[src/rtl/axi_pix_packer.sv]
// Packs IDSIZE-bit pixels into ODSIZE-bit words, low pixel first. Pixels may straddle
// word boundaries; end of line flushes a partial word with byte strobes.
module axi_pix_packer #(
   parameter int IDSIZE = 24,
   parameter int ODSIZE = 256
) (
   input  logic                clock,
   input  logic                rst,
   input  logic                clear,
   input  logic                iwr_en,
   input  logic [IDSIZE-1:0]   idata,
   input  logic                ilast,
   output logic                iready,
   output logic                owr_en,
   input  logic                oready,
   output logic [ODSIZE-1:0]   odata,
   output logic [ODSIZE/8-1:0] ostrb,
   output logic                olast
);
   localparam int SW = ODSIZE / 8;
   localparam int PW = $clog2(ODSIZE) + 1;
   localparam logic [PW-1:0] OD_P = PW'(ODSIZE);
   localparam logic [PW-1:0] ID_P = PW'(IDSIZE);

   generate
      if (IDSIZE < 1 || IDSIZE > ODSIZE || (ODSIZE % 8) != 0) begin : g_bad_param
         $fatal(1, "axi_pix_packer: illegal IDSIZE/ODSIZE combination");
      end
   endgenerate

   typedef enum logic {RUN = 1'b0, FLUSH = 1'b1} state_t;

   state_t            r_state;
   logic [PW-1:0]     r_ptr;
   logic [ODSIZE-1:0] r_acc;
   logic [ODSIZE-1:0] r_odata;
   logic [SW-1:0]     r_ostrb;
   logic              r_olast;
   logic              r_owr_en;

   logic                w_out_free;
   logic                w_accept;
   logic [PW-1:0]       w_sum;
   logic [PW-1:0]       w_rem;
   logic [2*ODSIZE-1:0] w_merged;

   // Strobe for a partial word: one bit per byte touched by the first nbits bits.
   function automatic logic [SW-1:0] f_strb(input logic [PW-1:0] nbits);
      logic [SW-1:0] s;
      for (int i = 0; i < SW; i++) s[i] = (int'(nbits) > 8 * i);
      return s;
   endfunction

   assign w_out_free = !r_owr_en || oready;
   assign iready     = (r_state == RUN) && w_out_free;
   assign w_accept   = iwr_en && iready;
   assign w_sum      = r_ptr + ID_P;
   assign w_rem      = w_sum - OD_P;
   // Upper half holds the part of a straddling pixel that spills into the next word.
   assign w_merged   = {{ODSIZE{1'b0}}, r_acc} |
                       ({{(2*ODSIZE-IDSIZE){1'b0}}, idata} << r_ptr);

   assign owr_en = r_owr_en;
   assign odata  = r_odata;
   assign ostrb  = r_ostrb;
   assign olast  = r_olast;

   always_ff @(posedge clock or posedge rst) begin
      if (rst) begin
         r_state  <= RUN;
         r_ptr    <= '0;
         r_acc    <= '0;
         r_odata  <= '0;
         r_ostrb  <= '0;
         r_olast  <= 1'b0;
         r_owr_en <= 1'b0;
      end else if (clear) begin
         r_state  <= RUN;
         r_ptr    <= '0;
         r_acc    <= '0;
         r_odata  <= '0;
         r_ostrb  <= '0;
         r_olast  <= 1'b0;
         r_owr_en <= 1'b0;
      end else begin
         if (oready) r_owr_en <= 1'b0;
         case (r_state)
            RUN: begin
               if (w_accept) begin
                  if (w_sum < OD_P) begin
                     if (ilast) begin
                        r_odata  <= w_merged[ODSIZE-1:0];
                        r_ostrb  <= f_strb(w_sum);
                        r_olast  <= 1'b1;
                        r_owr_en <= 1'b1;
                        r_ptr    <= '0;
                        r_acc    <= '0;
                     end else begin
                        r_acc <= w_merged[ODSIZE-1:0];
                        r_ptr <= w_sum;
                     end
                  end else begin
                     r_odata  <= w_merged[ODSIZE-1:0];
                     r_ostrb  <= '1;
                     r_owr_en <= 1'b1;
                     if (w_sum == OD_P) begin
                        r_olast <= ilast;
                        r_ptr   <= '0;
                        r_acc   <= '0;
                     end else begin
                        r_olast <= 1'b0;
                        r_acc   <= w_merged[2*ODSIZE-1:ODSIZE];
                        r_ptr   <= w_rem;
                        if (ilast) r_state <= FLUSH;
                     end
                  end
               end
            end
            FLUSH: begin
               if (w_out_free) begin
                  r_odata  <= r_acc;
                  r_ostrb  <= f_strb(r_ptr);
                  r_olast  <= 1'b1;
                  r_owr_en <= 1'b1;
                  r_ptr    <= '0;
                  r_acc    <= '0;
                  r_state  <= RUN;
               end
            end
            default: r_state <= RUN;
         endcase
      end
   end
endmodule

[config.mk]
export PLATFORM = asap7
export DESIGN_NAME = axi_pix_packer
export DESIGN_NICKNAME = d
export VERILOG_FILES = /design/src/rtl/axi_pix_packer.sv
export SDC_FILE = /design/constraint.sdc
export NUM_CORES = 2
export LEC_CHECK = 0
export BUFFER_PORTS_ARGS = -buffer_cell BUFx2_ASAP7_75t_R
export CELL_PAD_IN_SITES_DETAIL_PLACEMENT = 0
export CELL_PAD_IN_SITES_GLOBAL_PLACEMENT = 1
export CORE_MARGIN = 1.2
export CORE_UTILIZATION = 30
export CORNER = WC
export CTS_CLUSTER_DIAMETER = 50
export DETAILED_ROUTE_END_ITERATION = 12
export PLACE_DENSITY_LB_ADDON = 0.1
export REMOVE_ABC_BUFFERS = 1
export SLEW_MARGIN = 30
export SYNTH_ARGS = -nofsm -noshare
export SYNTH_HDL_FRONTEND = slang
export SYNTH_SLANG_ARGS = --single-unit
[constraint.sdc]
# times in ps, capacitances in fF
create_clock -name clock -period 8310 [get_ports clock]
set_clock_uncertainty 10 [all_clocks]
set_input_delay 1246.5 -clock clock [delete_from_list [all_inputs] [get_ports clock]]
set_output_delay 1246.5 -clock clock [all_outputs]
set_load 10 [all_outputs]
### After elaboration in Yosys (flattened, before gate mapping)

Cells that the tools add are included.
Widths: inputs -> output; s select.

* add/subtract/negate cells: 2
* $lt $le $gt $ge: 65
* eq/ne operators: 4
* shifts and indexed selects: 1
* muxes and demuxes: 47
* bitwise operators: 2
* reduce and logical (&&, ||, !) cells: 6

Operator list (number)
* $mux 256: 11
* $pmux 256 s2: 2
* $or 256x512->512: 1
* $shl 24x9->512: 1
* $gt 9x8->1 const B: 32
* $mux 32: 5
* $gt 9x7->1 const B: 16
* $gt 9x6->1 const B: 8
* $pmux 32 s2: 1
* $mux 9: 6
* $gt 9x5->1 const B: 4
* $gt 9x1->1 const B: 2
* $gt 9x4->1 const B: 2
* $mux 1: 18
* $pmux 9 s2: 1
* $add 9x5->9 const B: 1
* $eq 9x9->1 const B: 1
* $lt 9x9->1 const B: 1
* $sub 9x9->9 const B: 1
* $pmux 1 s2: 3
* $ne 4x4->1 const B: 1
* $ne 3x2->1 const B: 1
* $ne 3x3->1 const B: 1
* $reduce_and 3->1: 1
* other kinds (5): 6

* bits in registers: 556
* logic and storage cells: 134

### Depth between registers and ports, before layout

* depth in word-level cells: 7
* mapped depth: 9
* mapped depth without buffers: 5

### Worst setup path before layout

OpenSTA, ideal clock, no wires.

* path type: in2out
* from: in oready
* to: out iready
* arrival time: 1345.2 ps
* setup slack: 5708.3 ps
* stages on the path: 2
* buffers on the path: 0
* cell sequence: OR2x2 AND2x2

* longest elaborated chain between the ends: 2

Ends and longest elaborated chain
* from (decl): line 15 `input logic oready,`
* $logic_or 1x1->1: line 54 `assign w_out_free = !r_owr_en || oready;`
* $logic_and 1x1->1: line 55 `assign iready = (r_state == RUN) && w_out_free;`
* to (decl): line 13 `output logic iready,`

No other way between the ends.

### Worst setup path in the final report

Same ends and word-level chain as after synthesis.

==> impl_metrics.tcl <==
set metrics [dict create \
    cp.arrival_ps 1413 \
    post-route-min-period_ps 2670 \
    route.detailed.drc 0 \
    slew_viol_final 0 \
    setup_tns_ps 0 \
    root_buffer "BUFx8" \
    cts_buffer_depth 3 \
    cp_num_buf_inv 2 \
    hold_violations 0 \
    rsz0062_at_grt "no" \
    area_delta_synth_final_pct 17.3 \
    tightest_slew_ps 213 \
    die_w_um 39.1 \
    fin_util_pct 35.4 \
    grt_first_pass_wirelength_mm 17.3 \
    crit_chain "BUFx2 -> OR2x2 -> AND2x2 -> BUFx2" \
    crit_type "in -> out" \
    ys_ff_latch 552 \
    grt_pass1_vias 25400 \
    port_buffers 320 \
    grt_max_degree 94 \
    track_usage_pct 9.25 \
    irDropWorstVdd_v 0.000114 \
    crit_path_max_incr_delay_ps 56 \
    fp.dieH_um 39.1 \
    grt-ovfl-total 0 \
    ctsResizeCount 0 \
    hold_buffers 0 \
    cts_tree "built" \
    hp-class "reg -> reg" \
    netlist_instances 2620 \
    synth_area_per_cell_um2 0.154 \
    ant_nets 0 \
    critical_path.top_delay_family "buffers and inverters" \
    endpoint_kind "primary output" \
    die_area_um2 1530 \
    min_period_over_period_pct 32.1 \
    diodes 0 \
    drive_gt1_share_pct 28.0 \
    ys_seq_area_share_pct 51.9 \
    crit_top_cell "BUFx2" \
    clock-sinks 552 \
    via_per_inst 7.71 \
    drt_iter0_markers 497 \
    nets 3407 \
    cts_setup_buffers 0 \
    powerDensity_nw_per_um2 246 \
    clk_pin_slew_ps 22 \
    timing.fmax_mhz 375 \
    cts_made_buffers 38 \
    place_hpwl_mm 8.41 \
    drt_wl_total_mm 12.1 \
    htreeDepth 2 \
    setup_ws_ps 5640 \
    io_pins 321 \
    drt_pre_antenna_iters 4 \
    synthesis.area_um2 403 \
    rows 135 \
    clkLatencyLatePin_ps 144 \
    vias 28900 \
    power.leakage_uw 5.24 \
    place_ws_ps 5641 \
    r2r_setup_slack_ps 7463 \
    status "finished clean" \
    setup_violations 0 \
    cap_violations 0 \
    required_ps 7054 \
    cpMaxStageDelayCell "BUFx2" \
    maxSlewHeadroom_pct 33.4 \
    crit_fanout 4 \
    start_util_pct 30.2 \
    synth_warnings 1 \
    core_area_um2 1330 \
    start_kind "primary input" \
    p_total_uw 116 \
    gp_congestion 0.557 \
    synth_cell_types 40 \
    wl_per_cell_um 3.23 \
]
-- sequential cells by signal (all words and copies together), names as in the netlist --
| signal | count |
|---|---|
| odata | 256 |
| olast | 1 |
| ostrb | 32 |
| owr_en | 1 |
| r_acc | 256 |
| r_ptr | 5 |
| r_state | 1 |
-- metrics by stage --
step	hold slack (ps)	std cells	cell area [um2]
final	72.6	3745	473
after global placement	73.0	3619	445
after CTS	73.3	3716	466
after floorplan	69.0	2913	407
after detailed placement	73.4	3646	449
after global routing	75.7	3745	473
-- layer usage --
metal	GRT usage, %	share of wire (%)	wire length [um]	up-vias
M1	-	-	-	9831
M6	0	0.0083	1	0
M3	18.8	49	5890	1544
M5	1.67	2.5	304	4
M7	0	0	0	-
M4	2.03	7.0	844	274
M2	22.6	42	5070	17200
-- report_power, final --
part	total [uW]	switching (uW)	internal (uW)	leakage (uW)
Clock	53.7	24.1	29.3	0.333
Combinational	24.6	15.1	5.64	3.89
Sequential	38.0	0.660	36.3	1.01
Total	116	39.8	71.3	5.24
-- worst register-to-register path: stages, from the launching register on --
cell	delay, ps
DFFASRHQNx1	169
BUFx3	120
INVx2	128
OR3x1	126
BUFx3	97
OR2x2	87
OAI21x1	28
AO22x1	41
-- path summary, 6_finish.rpt --
path                       startpoint    endpoint  depth (start not counted)
setup / recovery               oready      iready                          4
hold / removal             odata[120]  odata[120]                          1
setup reg to reg             r_ptr[6]  odata[176]                          7
hold reg to reg            odata[120]  odata[120]                          1
max in group asynchronous         rst   odata[23]                          5
min in group asynchronous         rst  odata[202]                          2
-- layout by cell type, fill, tap and decap left out, types with 6 or more instances in the layout --
cell         count
TIEHIx1        552
BUFx12f          8
NOR2x1         221
OAI21x1        214
AND3x1          11
AND2x2          36
BUFx6f          20
AO21x1          61
INVx3            6
OAI22x1         42
DFFASRHQNx1    552
AO22x1         167
AND4x1          24
BUFx16f         49
BUFx5           13
AO33x2          13
BUFx2          344
OA21x2         294
OA22x2          11
BUFx3           15
OR3x1           65
OR4x1           17
INVx1          334
BUFx10           8
AO32x1          41
AOI221x1         8
NAND2x1         67
AO22x2          44
OA211x2         10
OR2x2           36
BUFx8           18
AOI21x1         67
-- layout make-up --
class	instances	area, um2
Clock buffer	57	14.6
Clock inverter	13	1.60
Fill cell	6474	862
Inverter	339	15.0
Multi-Input combinational cell	1470	159
Sequential cell	552	209
Tap cell	338	9.86
Tie cell	552	24.1
Timing Repair Buffer	424	39.7
-- logic make-up after synthesis --
group	after synthesis	synth area share (%)
AOI/OAI and AO/OA	986	28.6
buffers and inverters	597	8.73
DFF	552	51.9
other	1	0.0108
and+or+nand+nor	484	10.7
-- cells in the mapped netlist --
master       instances  area (um2)
DFFASRHQNx1        552         209
INVx1              337        14.7
OA21x2             294        30.0
NOR2x1             221        19.3
OAI21x1            214        25.0
AO22x1             167        21.9
BUFx2              162        11.8
BUFx3               93        8.14
AOI21x1             67        7.81
NAND2x1             67        5.86
AO21x1              66        5.77
OR3x1               65        5.69
AO22x2              44        6.42
AO32x1              42        4.90
OAI22x1             42        6.12
AND2x2              36        3.15
OR2x2               36        3.15
AND4x1              24        2.45
OR4x1               17        1.74
AO33x2              13        1.90
AND3x1              11       0.962
OA22x2              11        1.60
OA211x2             10        1.17
AOI221x1             8        1.63
AO221x1              3       0.437
AND5x1               2       0.233
AOI22x1              2       0.292
BUFx4f               2       0.233
AND2x4               1       0.146
AND3x2               1       0.102
AO211x2              1       0.233
AOI211x1             1       0.175
BUFx6f               1       0.146
INVx2                1      0.0583
INVx3                1      0.0729
NAND2x2              1       0.146
NAND3x1              1       0.160
NOR3x1               1       0.160
OA33x2               1       0.146
TIEHIx1              1      0.0437
Note: power is estimated with default switching activity, not from simulation.
